<file path="src/rtl/usb_tx_packetizer.sv">
// usb_tx_packetizer
// USB full-speed transmit engine. When a tx_packet command is given it serialises
// SYNC, PID, the optional payload (popped from data_buffer) and CRC16, then EOP.
// The bit stream is bit-stuffed and NRZI encoded onto dp_out/dm_out.
//
// Parameters
//   CLKS_PER_BIT        clk cycles per USB bit time (>= 2)
// Ports
//   clk                 in   system clock, rising edge
//   rst                 in   asynchronous active-high reset
//   tx_packet[1:0]      in   00 none, 01 DATA0, 10 ACK, 11 NAK (sampled in IDLE only)
//   buffer_occupancy    in   payload byte count, latched with tx_packet
//   tx_packet_data      in   show-ahead head byte of data_buffer
//   tx_abort            in   (USB_TX_ABORT_EN only) abandon packet with a stuff error
//   get_tx_packet_data  out  one-cycle pop strobe
//   tx_status           out  1 while a packet is on the line
//   dp_out / dm_out     out  D+/D- line drive
//
// Build option: define USB_TX_ABORT_EN to add the tx_abort input and abort sequence.
module usb_tx_packetizer #(
  parameter int CLKS_PER_BIT = 4
) (
  input  logic       clk,
  input  logic       rst,
  input  logic [1:0] tx_packet,
  input  logic [6:0] buffer_occupancy,
  input  logic [7:0] tx_packet_data,
`ifdef USB_TX_ABORT_EN
  input  logic       tx_abort,
`endif
  output logic       get_tx_packet_data,
  output logic       tx_status,
  output logic       dp_out,
  output logic       dm_out
);
  localparam int            CW      = $clog2(CLKS_PER_BIT);
  localparam logic [CW-1:0] CNT_MAX = CW'(CLKS_PER_BIT - 1);
  localparam logic [1:0]    CMD_DATA0 = 2'b01;
  localparam logic [1:0]    CMD_ACK   = 2'b10;

  typedef enum logic [3:0] {
    S_IDLE, S_SYNC, S_PID, S_DATA, S_CRC_LO, S_CRC_HI, S_EOP_SE0, S_EOP_J, S_ABORT
  } state_t;

  state_t        state_q;
  logic [CW-1:0] cnt_q;
  logic [2:0]    idx_q;     // bit index within the current field
  logic [2:0]    ones_q;    // consecutive 1s in the stuffable stream
  logic [7:0]    byte_q;    // field currently being sent
  logic [1:0]    cmd_q;
  logic [6:0]    rem_q;     // payload bytes not yet popped
  logic [15:0]   crc_q;     // reflected CRC16 register
  logic          status_q, get_q, dp_q, dm_q;
`ifdef USB_TX_ABORT_EN
  logic          abort_q;
`endif

  // Reflected form of poly 0x8005: LSB-first data shifts right against 0xA001.
  function automatic logic [15:0] crc16_byte(input logic [15:0] c, input logic [7:0] d);
    logic [15:0] r;
    r = c ^ {8'h00, d};
    for (int i = 0; i < 8; i++) r = r[0] ? ((r >> 1) ^ 16'hA001) : (r >> 1);
    return r;
  endfunction

  function automatic logic [7:0] pid_of(input logic [1:0] c);
    case (c)
      CMD_DATA0: return 8'hC3;
      CMD_ACK:   return 8'hD2;
      default:   return 8'h5A;
    endcase
  endfunction

  logic   wrap, stuffable, stuff_due, abort_go, next_bit, nf_pop;
  state_t nf_state;
  logic [7:0] nf_byte;

  assign wrap      = (cnt_q == CNT_MAX);
  assign stuffable = (state_q == S_PID) || (state_q == S_DATA) ||
                     (state_q == S_CRC_LO) || (state_q == S_CRC_HI);
  assign stuff_due = stuffable && (ones_q == 3'd6);
  assign next_bit  = byte_q[idx_q + 3'd1];
`ifdef USB_TX_ABORT_EN
  assign abort_go  = stuffable && (abort_q || tx_abort);
`else
  assign abort_go  = 1'b0;
`endif

  // Field that follows the current one once its last bit has been sent.
  always_comb begin
    nf_state = S_EOP_SE0;
    nf_byte  = 8'h00;
    nf_pop   = 1'b0;
    case (state_q)
      S_SYNC: begin
        nf_state = S_PID;
        nf_byte  = pid_of(cmd_q);
      end
      S_PID, S_DATA: begin
        if (cmd_q == CMD_DATA0) begin
          if (rem_q != 7'd0) begin
            nf_state = S_DATA;
            nf_byte  = tx_packet_data;
            nf_pop   = 1'b1;
          end else begin
            nf_state = S_CRC_LO;
            nf_byte  = ~crc_q[7:0];
          end
        end
      end
      S_CRC_LO: begin
        nf_state = S_CRC_HI;
        nf_byte  = ~crc_q[15:8];
      end
      default: ;
    endcase
  end

  always_ff @(posedge clk or posedge rst) begin
    if (rst) begin
      state_q  <= S_IDLE;
      cnt_q    <= '0;
      idx_q    <= '0;
      ones_q   <= '0;
      byte_q   <= '0;
      cmd_q    <= '0;
      rem_q    <= '0;
      crc_q    <= 16'hFFFF;
      status_q <= 1'b0;
      get_q    <= 1'b0;
      dp_q     <= 1'b1;
      dm_q     <= 1'b0;
`ifdef USB_TX_ABORT_EN
      abort_q  <= 1'b0;
`endif
    end else begin
      get_q <= 1'b0;
      if (state_q == S_IDLE) begin
        cnt_q <= '0;
        if (tx_packet != 2'b00) begin
          state_q  <= S_SYNC;
          cmd_q    <= tx_packet;
          rem_q    <= buffer_occupancy;
          idx_q    <= '0;
          byte_q   <= 8'h80;
          ones_q   <= '0;
          crc_q    <= 16'hFFFF;
          status_q <= 1'b1;
          // First SYNC bit is 0: J -> K straight away.
          dp_q     <= 1'b0;
          dm_q     <= 1'b1;
`ifdef USB_TX_ABORT_EN
          abort_q  <= 1'b0;
`endif
        end
      end else begin
        cnt_q <= wrap ? '0 : cnt_q + 1'b1;
`ifdef USB_TX_ABORT_EN
        if (stuffable && tx_abort) abort_q <= 1'b1;
`endif
        if (wrap) begin
          if (abort_go) begin
            // Eight 1s, never stuffed: the line simply holds.
            state_q <= S_ABORT;
            idx_q   <= '0;
            byte_q  <= 8'hFF;
`ifdef USB_TX_ABORT_EN
            abort_q <= 1'b0;
`endif
          end else if (stuff_due) begin
            // Stuffed 0 takes its own bit time; field position does not advance.
            dp_q   <= ~dp_q;
            dm_q   <= dp_q;
            ones_q <= '0;
          end else if (state_q == S_EOP_SE0) begin
            if (idx_q == 3'd1) begin
              state_q <= S_EOP_J;
              dp_q    <= 1'b1;
              dm_q    <= 1'b0;
            end else begin
              idx_q <= idx_q + 3'd1;
            end
          end else if (state_q == S_EOP_J) begin
            state_q  <= S_IDLE;
            status_q <= 1'b0;
          end else if (idx_q != 3'd7) begin
            idx_q <= idx_q + 3'd1;
            if (!next_bit) begin
              dp_q <= ~dp_q;
              dm_q <= dp_q;
            end
            if (stuffable) ones_q <= next_bit ? ones_q + 3'd1 : 3'd0;
          end else begin
            state_q <= nf_state;
            idx_q   <= '0;
            byte_q  <= nf_byte;
            if (nf_state == S_EOP_SE0) begin
              dp_q <= 1'b0;
              dm_q <= 1'b0;
            end else begin
              if (!nf_byte[0]) begin
                dp_q <= ~dp_q;
                dm_q <= dp_q;
              end
              ones_q <= nf_byte[0] ? ones_q + 3'd1 : 3'd0;
            end
            if (nf_pop) begin
              get_q <= 1'b1;
              rem_q <= rem_q - 7'd1;
              crc_q <= crc16_byte(crc_q, tx_packet_data);
            end
          end
        end
      end
    end
  end

  assign get_tx_packet_data = get_q;
  assign tx_status          = status_q;
  assign dp_out             = dp_q;
  assign dm_out             = dm_q;
endmodule
</file>
<file path="config.mk">
export PLATFORM = ihp-sg13g2
export DESIGN_NAME = usb_tx_packetizer
export DESIGN_NICKNAME = d
export VERILOG_FILES = /design/src/rtl/usb_tx_packetizer.sv
export SDC_FILE = /design/constraint.sdc
export NUM_CORES = 1
export LEC_CHECK = 0
export BUFFER_PORTS_ARGS = -buffer_cell sg13g2_buf_2
export CAP_MARGIN = 20
export CORE_UTILIZATION = 55
export DETAILED_ROUTE_END_ITERATION = 10
export MAX_ROUTING_LAYER = Metal4
export PLACE_DENSITY_LB_ADDON = 0.12
export SLEW_MARGIN = 25
export SYNTH_ARGS = -nofsm -noshare
export SYNTH_HDL_FRONTEND = slang
export SYNTH_SLANG_ARGS = --single-unit
</file>
<file path="constraint.sdc">
create_clock -name clk -period 1.6 [get_ports clk]
set_input_delay 0.24 -clock clk [delete_from_list [all_inputs] [get_ports clk]]
set_output_delay 0.24 -clock clk [all_outputs]
set_load 0.005 [all_outputs]
</file>
-- Word-level counts from Yosys, hierarchy flattened
Index checks and enable logic that the tools add are counted.
- register bits: 49
- bits in latches: 0
- memory bits (writable): 0
- bits in read-only memories: 0
- input port bits: 19
- output and inout bits: 4
- logic and storage cells: 184
- memories kept: 0
- $add $sub $neg: 4
- multiply operators: 0
- divide/modulo/power cells: 0
- order comparisons: 1
- eq/ne operators: 31
- shifts and indexed selects: 0
- mux-type cells: 105
- bitwise gates (word level): 12
- reduce and logical (&&, ||, !) cells: 19
- operators with widths (kind ; number):
    $mux 16 ; 16
    $mux 8 ; 9
    $mux 3 ; 20
    $mux 7 ; 8
    $mux 1 ; 38
    $mux 4 ; 8
    $not 2->3 ; 8
    $pmux 8 s3 ; 1
    $eq 4x3->1 const B ; 5
    $reduce_and 6->1 ; 3
    $ne 4x4->1 const B ; 4
    $not 8->8 ; 2
    $pmux 8 s2 ; 1
    $xor 16x8->16 ; 1
    $ne 3x3->1 const B ; 5
    $reduce_and 5->1 ; 3
    $pmux 4 s3 ; 1
    $eq 4x2->1 const B ; 2
    $reduce_bool 2->1 ; 4
    $reduce_and 7->1 ; 1
    $reduce_bool 7->1 ; 1
    $sub 7x1->7 const B ; 1
    $add 3x1->3 const B ; 2
    $ne 2x2->1 const B ; 3
    20 further kinds ; 25

-- Logic depth before layout (Yosys ltp)
Gate-level depths: netlist of run 1.
- depth after elaboration: 24
- depth in mapped cells: 9

-- Worst setup path after synthesis of run 1
Ideal clock, no wire load.
- path kind: register -> register
- from: register rem_q[0]
- to: register dm_q, in the netlist dm_out
- arrival: 1197 ps
- path slack: 285 ps
- cell stages (with the launch flop): 7
- buffers on the path: 0
- cell sequence: dfrbpq_1 > nor4_2 > nand3_1 > a21o_1 > a221oi_1 > a22oi_1 > mux2_1
- longest elaborated chain between the ends: 12
- elaborated cells on any way between the ends: 17
- those cells by class: eq/ne: 2; mux: 13; reduce/logical: 2
- ends and longest elaborated chain (what ; line ; text):
    start, declared ; 51 ; logic [6:0] rem_q;
    start signal, assigned ; 143 ; rem_q <= buffer_occupancy;
    start signal, assigned ; 209 ; rem_q <= rem_q - 7'd1;
    $reduce_bool 7->1 * ; 101 ; if (rem_q != 7'd0) begin
    $mux 3 ; 101 ;
    $mux 3 ; 100 ; if (cmd_q == CMD_DATA0) begin
    $pmux 4 s3 ; 94 ; case (state_q)
    $eq 4x3->1 ; 197 ; if (nf_state == S_EOP_SE0) begin
    $mux 1 ; 197 ;
    $mux 1 ; 186 ; end else if (idx_q != 3'd7) begin
    $mux 1 ; 183 ; end else if (state_q == S_EOP_J) begin
    $mux 1 ; 175 ; end else if (state_q == S_EOP_SE0) begin
    $mux 1 ; 170 ; end else if (stuff_due) begin
    $mux 1 ; 161 ; if (wrap) begin
    $mux 1 ; 138 ; if (state_q == S_IDLE) begin
    end signal, assigned ; 173 ; dm_q <= dp_q;
    end signal, assigned ; 190 ; dm_q <= dp_q;
    end signal, assigned ; 203 ; dm_q <= dp_q;
    end, declared ; 53 ; logic status_q, get_q, dp_q, dm_q;
Mark *: on every way between the ends. The rest lies on a longest branch, timed or not. The select of a mux whose other input is x is not followed.
A chain may end at the register's enable or synchronous reset.

-- Worst setup path in the final report of run 1
- from: register state_q[2]
- to: register crc_q[10]
- longest elaborated chain between the ends: 7
- elaborated cells on any way between the ends: 22
- those cells by class: eq/ne: 11; mux: 2; reduce/logical: 9
- ends and longest elaborated chain (what ; line ; text):
    start, declared ; 45 ; state_t state_q;
    start signal, assigned ; 194 ; state_q <= nf_state;
    $eq 4x2->1 ; 79, 94 ;
    $logic_or 1x1->1 (2 in series) ; 79 ; assign stuffable = (state_q == S_PID) || (state_q == S_DATA) ||
    $logic_or 1x1->1 ; 80 ; (state_q == S_CRC_LO) || (state_q == S_CRC_HI);
    $logic_and 1x1->1 ; 81 ; assign stuff_due = stuffable && (ones_q == 3'd6);
    $ne 2x1->1 (no source line) ; n/a ;
    $reduce_and 7->1 (no source line) ; n/a ;
    end signal, assigned ; 210 ; crc_q <= crc16_byte(crc_q, tx_packet_data);
    end, declared ; 52 ; logic [15:0] crc_q;
Several ways; a longest one is shown, not always the timed one.

==> results.json, run 1 <==
{
  "status": "finished, final reports clean",
  "relSlewSlack_pct": 86.0,
  "start_util_pct": 57.0,
  "drt-initial-drc-count": 164,
  "cp-start-kind": "flip-flop",
  "drt_wl_total_microns": 9660,
  "routed_via_density": 6.45,
  "drv_cap": 0,
  "metal2_length_microns": 5100,
  "clock_skew_ps": 6.50,
  "gp_congestion": 0.609,
  "timing.final.crit_share_pct": 90.3,
  "setup_viol": 0,
  "p_sw_mw": 1.27,
  "cp.arrival_ps": 1560,
  "power_frac_comb_pct": 34.4,
  "core-area_sq_mm": 0.00912,
  "first_global_vias": 2702,
  "portBuffers": 22,
  "r2r_start": "state_q[2]",
  "grt_max_degree": 9,
  "synth_warnings": 1,
  "clk-insertion-delay-late_ps": 230,
  "clock-sinks": 47,
  "chipHeight_microns": 132,
  "io-pin-count": 23,
  "syn_avg_cell_area_sq_um": 15.0,
  "tightest_slew_ps": 351,
  "rsz0062_at_grt": "false",
  "p_sw_share_pct": 30.6,
  "crit_start": "state_q[2]",
  "tns_ps": 0,
  "ys_ff_latch": 47,
  "cts.htree.levels": 3,
  "dieArea_sq_mm": 0.0175,
  "synth_cell_types": 33,
  "syn_nets": 366,
  "area_growth_pct": 10.2,
  "grt_overflow_total": 0,
  "root_buffer": "buf_4",
  "synth.top_cell.area_share_pct": 44.3,
  "diodes": 0,
  "clk_pin_slew_ps": 50,
  "nets": 426,
  "hpwl_microns": 7460,
  "cts_tree": "done",
  "yosysTopAreaCell": "dfrbpq_1",
  "wl_metal4_microns": 233,
  "max_freq_mhz": 692,
  "highest_layer": "Metal4",
  "path_max_fanout": 8,
  "required_ps": 1710,
  "synthCells": 347,
  "dr.pass1.iters": 4,
  "vias": 2620,
  "finalHoldViolCount": 0,
  "synth_area_sq_mm": 0.00519,
  "ir_drop_mv": 5.14,
  "route.detailed.drc": 0,
  "grt_use_total_pct": 10.9,
  "drv_fanout": 0,
  "postCtsHoldBufs": 0,
  "power.density_mw_per_mm2": 724,
  "wl_metal3_microns": 4330,
  "finalCriticalPeriod_ps": 1440,
  "p_leak_nw": 237,
  "clkPwrFrac_pct": 11.2,
  "wire_per_inst_microns": 23.8,
  "synth.area.top_cells": "dfrbpq_1 (44%), o21ai_1 (9.8%), xnor2_1 (4.8%)",
  "internal_power_mw": 2.88,
  "drive_gt1_share_pct": 10.8,
  "endpoint_kind": "flip-flop",
  "die_width_microns": 132,
  "timing_worst_setup_path_type": "flip-flop to flip-flop",
  "post-route-util_pct": 62.8,
  "synth-seq-area-share_pct": 44.3,
  "cts_buffers": 9,
  "drv_slew": 0,
  "hold_start": "buffer_occupancy[0]",
  "cts.path.max_buffers": 2,
  "ant_nets": 0,
  "pwr-share-seq_pct": 54.4,
  "hold_class": "input pin to flip-flop",
  "nWellTaps": 0,
  "antenna_found_initial": 0,
  "rows": 25,
  "grt_pass1_wl_microns": 15800
}
## sequential cells by signal, summed over array words and instances (netlist names), 2 cells and up
| register | cells |
|---|---|
| byte_q | 7 |
| cmd_q | 2 |
| cnt_q | 2 |
| crc_q | 16 |
| idx_q | 3 |
| ones_q | 3 |
| rem_q | 7 |
| state_q | 3 |
## layout make-up
type | instances | area, sq um
clock inverter | 1 | 5.44
clock buffer | 9 | 131
timing repair buffer | 68 | 544
fill | 491 | 3390
multi-input combinational | 255 | 2600
inverter | 26 | 145
sequential | 47 | 2300
## synthesized netlist by cell type
library cell	instances
nor2_1	26
a21o_1	4
nor2b_1	5
buf_1	13
nor4_2	1
mux2_1	6
a22oi_1	14
nor2_2	1
o21ai_1	56
or2_1	5
nor4_1	3
buf_4	1
xor2_1	7
or3_1	1
nor3_1	7
and3_2	1
nand4_1	4
and2_1	5
xnor2_1	17
inv_1	24
and3_1	1
nand3b_1	6
buf_2	5
dfrbpq_1	47
nand2b_1	11
nand2b_2	1
mux4_1	1
nand2_1	20
a221oi_1	7
inv_2	2
nand3_1	24
a21oi_1	20
or4_1	1
## placed cells by master (no fill, tap or decap), types with 14 or more instances in the layout
cell	n
a21oi_1	20
a22oi_1	14
buf_1	40
buf_2	28
dfrbpq_1	47
inv_1	25
nand2_1	20
nand3_1	24
nor2_1	25
o21ai_1	56
xnor2_1	17
## kinds of logic after synthesis
logic type / Yosys count / synth area share [%]
compound gates: 101 / 19.1
xor+xnor: 24 / 6.71
buf+inv: 45 / 5.76
flops: 47 / 44.3
mux: 7 / 2.83
simple gates: 123 / 21.2
## worst max-delay path: stages, from the launching register on
cell,delay [ps]
dfrbpq_1,240
buf_1,160
nor3_1,240
nand2b_1,250
buf_1,150
buf_1,150
nand3_1,70
nand2_1,60
## repair_timing
| item | CTS | global route |
|---|---|---|
| hold endpoints to repair | 0 | 0 |
| gates resized for setup | 0 | 2 |
| setup buffers | 0 | 1 |
| setup endpoints to repair | 0 | 4 |
## per-layer routing
metal | up-vias | track usage (%)
Metal4 | 0 | 0.486
Metal1 | 1370 | -
Metal5 | - | -
Metal2 | 1201 | 19.4
Metal3 | 49 | 12.4
## path summary, 6_finish.rpt
path | to | slack, ps | cells after the start
setup reg to reg | crc_q[10] | 160 | 7
min in group asynchronous | rem_q[2] | 360 | 2
hold reg to reg | rem_q[6] | 300 | 2
hold / removal | rem_q[0] | 210 | 3
setup / recovery | crc_q[10] | 160 | 7
max in group asynchronous | idx_q[2] | 860 | 4
## per-stage QoR
| step | total power, mW | hold WS (ps) | cells | worst slack [ps] | instance area (sq um) |
|---|---|---|---|---|---|
| floorplan | 3.28 | 267 | 347 | 285 | 5190 |
| global placement | 3.63 | 281 | 395 | 175 | 5570 |
| detailed placement | 3.66 | 285 | 395 | 160 | 5570 |
| CTS | 4.13 | 196 | 405 | 134 | 5710 |
| global route | 4.39 | 196 | 406 | 32.3 | 5720 |
| finish | 4.15 | 206 | 406 | 156 | 5720 |
## power by group through the flow
stage               combinational, mW  clock [mW]  sequential (mW)
finish                           1.43       0.464             2.26
global route                     1.58       0.522             2.29
CTS                              1.40       0.477             2.25
detailed placement               1.39           0             2.28
global placement                 1.36           0             2.27
floorplan                        1.09           0             2.19
Note: power is estimated with default switching activity, not from simulation.
==> inputs of run 2 (changes only) <==
--- a/config.mk
+++ b/config.mk
@@ -7,7 +7,7 @@
 export LEC_CHECK = 0
 export BUFFER_PORTS_ARGS = -buffer_cell sg13g2_buf_2
 export CAP_MARGIN = 20
-export CORE_UTILIZATION = 55
+export CORE_UTILIZATION = 60
 export DETAILED_ROUTE_END_ITERATION = 10
 export MAX_ROUTING_LAYER = Metal4
 export PLACE_DENSITY_LB_ADDON = 0.12
==> results.json, run 2 (synthesized netlist as in run 1, its figures left out) <==
{
  "max_freq_mhz": 692,
  "finalHoldViolCount": 0,
  "routed_via_density": 6.49,
  "setup_viol": 0,
  "r2r-end": "crc_q[1]",
  "clk-insertion-delay-late_ps": 240,
  "cts_tree": "done",
  "relSlewSlack_pct": 84.7,
  "nFillCells": 427,
  "clock-sinks": 47,
  "timing_worst_setup_path_type": "flip-flop to flip-flop",
  "power.density_mw_per_mm2": 721,
  "finalCriticalPeriod_ps": 1450,
  "cp.arrival_ps": 1550,
  "status": "finished, final reports clean",
  "timing.final.crit_share_pct": 90.3,
  "endpoint_kind": "flip-flop",
  "cts.htree.levels": 3,
  "chipHeight_microns": 128,
  "tightest_slew_ps": 383,
  "required_ps": 1700,
  "root_buffer": "buf_4",
  "area_growth_pct": 9.81,
  "timing.hold.ws_ps": 209,
  "most-common-layout-cells": "o21ai_1 (56), dfrbpq_1 (46), buf_1 (38)",
  "nWellTaps": 0,
  "cts.path.max_buffers": 2,
  "vias": 2616,
  "start_util_pct": 61.8,
  "place_inst": 390,
  "first_global_vias": 2674,
  "rows": 24,
  "die_width_microns": 128,
  "crit_end": "crc_q[1]",
  "core-area_sq_mm": 0.00840,
  "drive_gt1_share_pct": 10.7,
  "postCtsHoldBufs": 0,
  "reg_top3": "crc_q: 16 flops, byte_q: 7 flops, rem_q: 7 flops",
  "hold_class": "input pin to flip-flop",
  "clock_skew_ps": 7.04,
  "r2r_cells": 8,
  "wire_per_inst_microns": 23.5,
  "dieArea_sq_mm": 0.0164,
  "route.detailed.drc": 0,
  "regMostFlops": "crc_q",
  "tns_ps": 0,
  "antenna_found_initial": 0,
  "crit_start": "state_q[1]",
  "io-pin-count": 23,
  "drt-initial-drc-count": 148,
  "drt_wl_total_microns": 9450,
  "largest_reg_flops": 16,
  "grt_max_degree": 9,
  "drv_slew": 0,
  "ant_nets": 0,
  "p_leak_nw": 194,
  "r2r_start": "state_q[1]",
  "grt_use_total_pct": 11.7,
  "path_max_fanout": 8,
  "portBuffers": 22,
  "clk_pin_slew_ps": 50,
  "cts_buffers": 9,
  "mostFrequentLayoutCell": "o21ai_1",
  "hpwl_microns": 7330,
  "ir_drop_mv": 5.66,
  "gp_congestion": 0.602,
  "diodes": 0,
  "post-route-util_pct": 67.9,
  "ff2ff_setup_slack_ps": 150,
  "stdcell_count": 403,
  "grt_pass1_wl_microns": 15400,
  "rsz0062_at_grt": "false",
  "dr.pass1.iters": 4,
  "grt_overflow_total": 0,
  "drv_cap": 0,
  "nets": 423,
  "cp-start-kind": "flip-flop",
  "drv_fanout": 0
}
-- run 2: cell types whose count changed in the layout (fill, tap and decap cells not counted) --
cell,before,now
nor2_1,25,26
buf_1,40,38
dfrbpq_2,0,1
nor2_2,2,1
buf_2,28,26
dfrbpq_1,47,46
buf_4,9,10
-- run 2: how the worst min path moves through the flow --
stage                             start  cells past startpoint  slack (ps)   endpoint
global route        buffer_occupancy[0]                      3         180   rem_q[0]
detailed placement             rem_q[6]                      2         300   rem_q[6]
finish              buffer_occupancy[0]                      3         210   rem_q[0]
global placement               rem_q[6]                      2         290   rem_q[6]
floorplan                     crc_q[13]                      2         270  crc_q[13]
CTS                 buffer_occupancy[0]                      3         200   rem_q[0]
-- run 2: worst max-delay path, cell delays in order, from the launching register on --
cell and delay (ps):
dfrbpq_1 260, buf_1 120, xnor2_1 100, o21ai_1 100, or4_1 230, buf_2 100, buf_2 120, buf_1 150
o21ai_1 120
-- run 2: through the flow --
step                      cell area (sq um)  worst slack [ps]  power (mW)
after global routing                   5700              43.4        4.36
after CTS                              5680               105        4.11
final                                  5700               155        4.11
after detailed placement               5540               128        3.64
after global placement                 5540               189        3.61
after floorplan                        5190               285        3.28
-- run 2: repair_timing --
action,in CTS,in global routing
setup buffers,0,3
setup endpoints to repair,0,3
resized for setup,0,1
-- run 2: metal layers --
layer	up-vias	GRT usage [%]	wire [microns]
Metal2	1169	20.8	4710
Metal1	1367	-	-
Metal3	80	13.4	4230
Metal4	0	0.263	505
Metal5	-	-	0
-- run 2: cell type report --
class | instances | area, sq um | share of cell area (%)
Multi-Input combinational cell | 255 | 2590 | 45.5
Sequential cell | 47 | 2300 | 40.4
Clock inverter | 1 | 5.44 | 0.0954
Timing Repair Buffer | 65 | 526 | 9.22
Inverter | 26 | 145 | 2.54
Clock buffer | 9 | 131 | 2.29
-- run 2: power breakdown --
group	switching, mW	total, mW	internal (mW)
Sequential	0.200	2.26	2.06
Combinational	0.784	1.38	0.596
Clock	0.262	0.471	0.209
==> inputs of run 3 (changes only) <==
--- a/config.mk
+++ b/config.mk
@@ -7,7 +7,7 @@
 export LEC_CHECK = 0
 export BUFFER_PORTS_ARGS = -buffer_cell sg13g2_buf_2
 export CAP_MARGIN = 20
-export CORE_UTILIZATION = 60
+export CORE_UTILIZATION = 50
 export DETAILED_ROUTE_END_ITERATION = 10
 export MAX_ROUTING_LAYER = Metal4
 export PLACE_DENSITY_LB_ADDON = 0.12
==> results.json, run 3 (synthesized netlist as in run 1, its figures left out) <==
{
  "relSlewSlack_pct": 85.8,
  "reg_top3": "crc_q: 16 flops, byte_q: 7 flops, rem_q: 7 flops",
  "nFillCells": 565,
  "cts.htree.levels": 3,
  "routed_via_density": 6.50,
  "nets": 422,
  "p_leak_nw": 288,
  "r2r_cells": 6,
  "grt_overflow_total": 0,
  "pre_cts_slack_ps": 144,
  "io-pin-count": 23,
  "cts_tree": "done",
  "timing_worst_setup_path_type": "flip-flop to flip-flop",
  "wl_metal3_microns": 4220,
  "tightest_slew_ps": 357,
  "path_max_fanout": 7,
  "antenna_found_initial": 0,
  "drv_fanout": 0,
  "grt_max_degree": 9,
  "ir_drop_mv": 5.48,
  "wire_per_inst_microns": 24.6,
  "finalCriticalPeriod_ps": 1500,
  "grt_pass1_wl_microns": 16400,
  "diodes": 0,
  "regMostFlops": "crc_q",
  "drive_gt1_share_pct": 11.2,
  "clk_pin_slew_ps": 50,
  "drt_wl_total_microns": 9880,
  "nWellTaps": 0,
  "cts.path.max_buffers": 2,
  "cp-start-kind": "flip-flop",
  "r2r_start": "cmd_q[1]",
  "power.density_mw_per_mm2": 731,
  "first_global_vias": 2601,
  "route.detailed.drc": 0,
  "holdPathEnd": "cmd_q[0]",
  "endpoint_kind": "flip-flop",
  "postCtsHoldBufs": 0,
  "r2r-end": "dp_out",
  "wl_metal4_microns": 289,
  "most-common-layout-cells": "o21ai_1 (56), dfrbpq_1 (47), buf_1 (36)",
  "clock-sinks": 47,
  "portBuffers": 22,
  "grt_use_total_pct": 10.5,
  "area_growth_pct": 10.1,
  "timing.hold.ws_ps": 208,
  "rsz0062_at_grt": "true",
  "vias": 2611,
  "ant_nets": 0,
  "mostFrequentLayoutCell": "o21ai_1",
  "required_ps": 1720,
  "drv_slew": 0,
  "power_mw": 4.18,
  "whs_path_depth": 3,
  "finalHoldViolCount": 0,
  "drt-initial-drc-count": 273,
  "chipHeight_microns": 137,
  "core-area_sq_mm": 0.00995,
  "hold_start": "tx_packet[0]",
  "clk-insertion-delay-late_ps": 240,
  "cts_buffers": 9,
  "hpwl_microns": 7640,
  "dieArea_sq_mm": 0.0187,
  "drv_cap": 0,
  "die_width_microns": 137,
  "largest_reg_flops": 16,
  "setup_ws_ps": 101,
  "gp_congestion": 0.579,
  "clock_skew_ps": 8.40,
  "metal2_length_microns": 5370,
  "post-route-util_pct": 57.4,
  "status": "finished, final reports clean",
  "max_freq_mhz": 667,
  "dr.pass1.iters": 4,
  "cp.arrival_ps": 1620,
  "start_util_pct": 52.2,
  "setup_viol": 0,
  "rows": 26,
  "timing.final.crit_share_pct": 93.7,
  "ff2ff_setup_slack_ps": 100,
  "hold_class": "input pin to flip-flop",
  "root_buffer": "buf_4"
}
run 3: power by group:
group / internal [mW] / switching (mW) / total [mW]
Combinational: 0.619 / 0.817 / 1.44
Clock: 0.209 / 0.267 / 0.476
Sequential: 2.06 / 0.210 / 2.27
Total: 2.89 / 1.29 / 4.18
run 3: worst max-delay path by stage:
| stage | startpoint | to | slack, ps | cells past startpoint |
|---|---|---|---|---|
| 2_1_floorplan | rem_q[0] | dm_out | 290 | 6 |
| 3_3_place_gp | rem_q[0] | byte_q[6] | 170 | 6 |
| 3_5_place_dp | state_q[2] | state_q[1] | 140 | 7 |
| 4_1_cts | state_q[2] | state_q[1] | 120 | 7 |
| 5_1_grt | rem_q[0] | crc_q[5] | -10 | 7 |
| 6_report | cmd_q[1] | dp_out | 100 | 6 |
run 3: stage by stage:
stage	setup TNS, ps	cell area (sq um)	cells
CTS	0	5690	400
global route	-52.4	5720	402
detailed placement	0	5560	390
global placement	0	5560	390
finish	0	5720	402
floorplan	0	5190	347
run 3: timing repair:
action | in CTS | in global routing
setup buffers | 0 | 2
endpoints found under the setup margin | 0 | 11
resized for setup | 0 | 2
endpoints found under the hold margin | 0 | 0
run 3: layout make-up:
type / instances / area [sq um] / area share [%]
Inverter: 26 / 145 / 2.54
Multi-Input combinational cell: 255 / 2600 / 45.5
Timing Repair Buffer: 64 / 530 / 9.27
Clock buffer: 9 / 131 / 2.28
Clock inverter: 1 / 5.44 / 0.0952
Sequential cell: 47 / 2300 / 40.3
run 3: worst max-delay path, cell delays in order (launching register included):
cell and delay [ps]:
dfrbpq_1 190, nand2b_2 170, nand3b_1 240, a21o_1 190, a221oi_1 240, a22oi_1 190, mux2_1 170
run 3: routing by layer:
metal | part of all wire (%) | track usage (%)
Metal5 | 0 | -
Metal4 | 2.9 | 0.0245
Metal3 | 43 | 11.1
Metal2 | 54 | 20.2
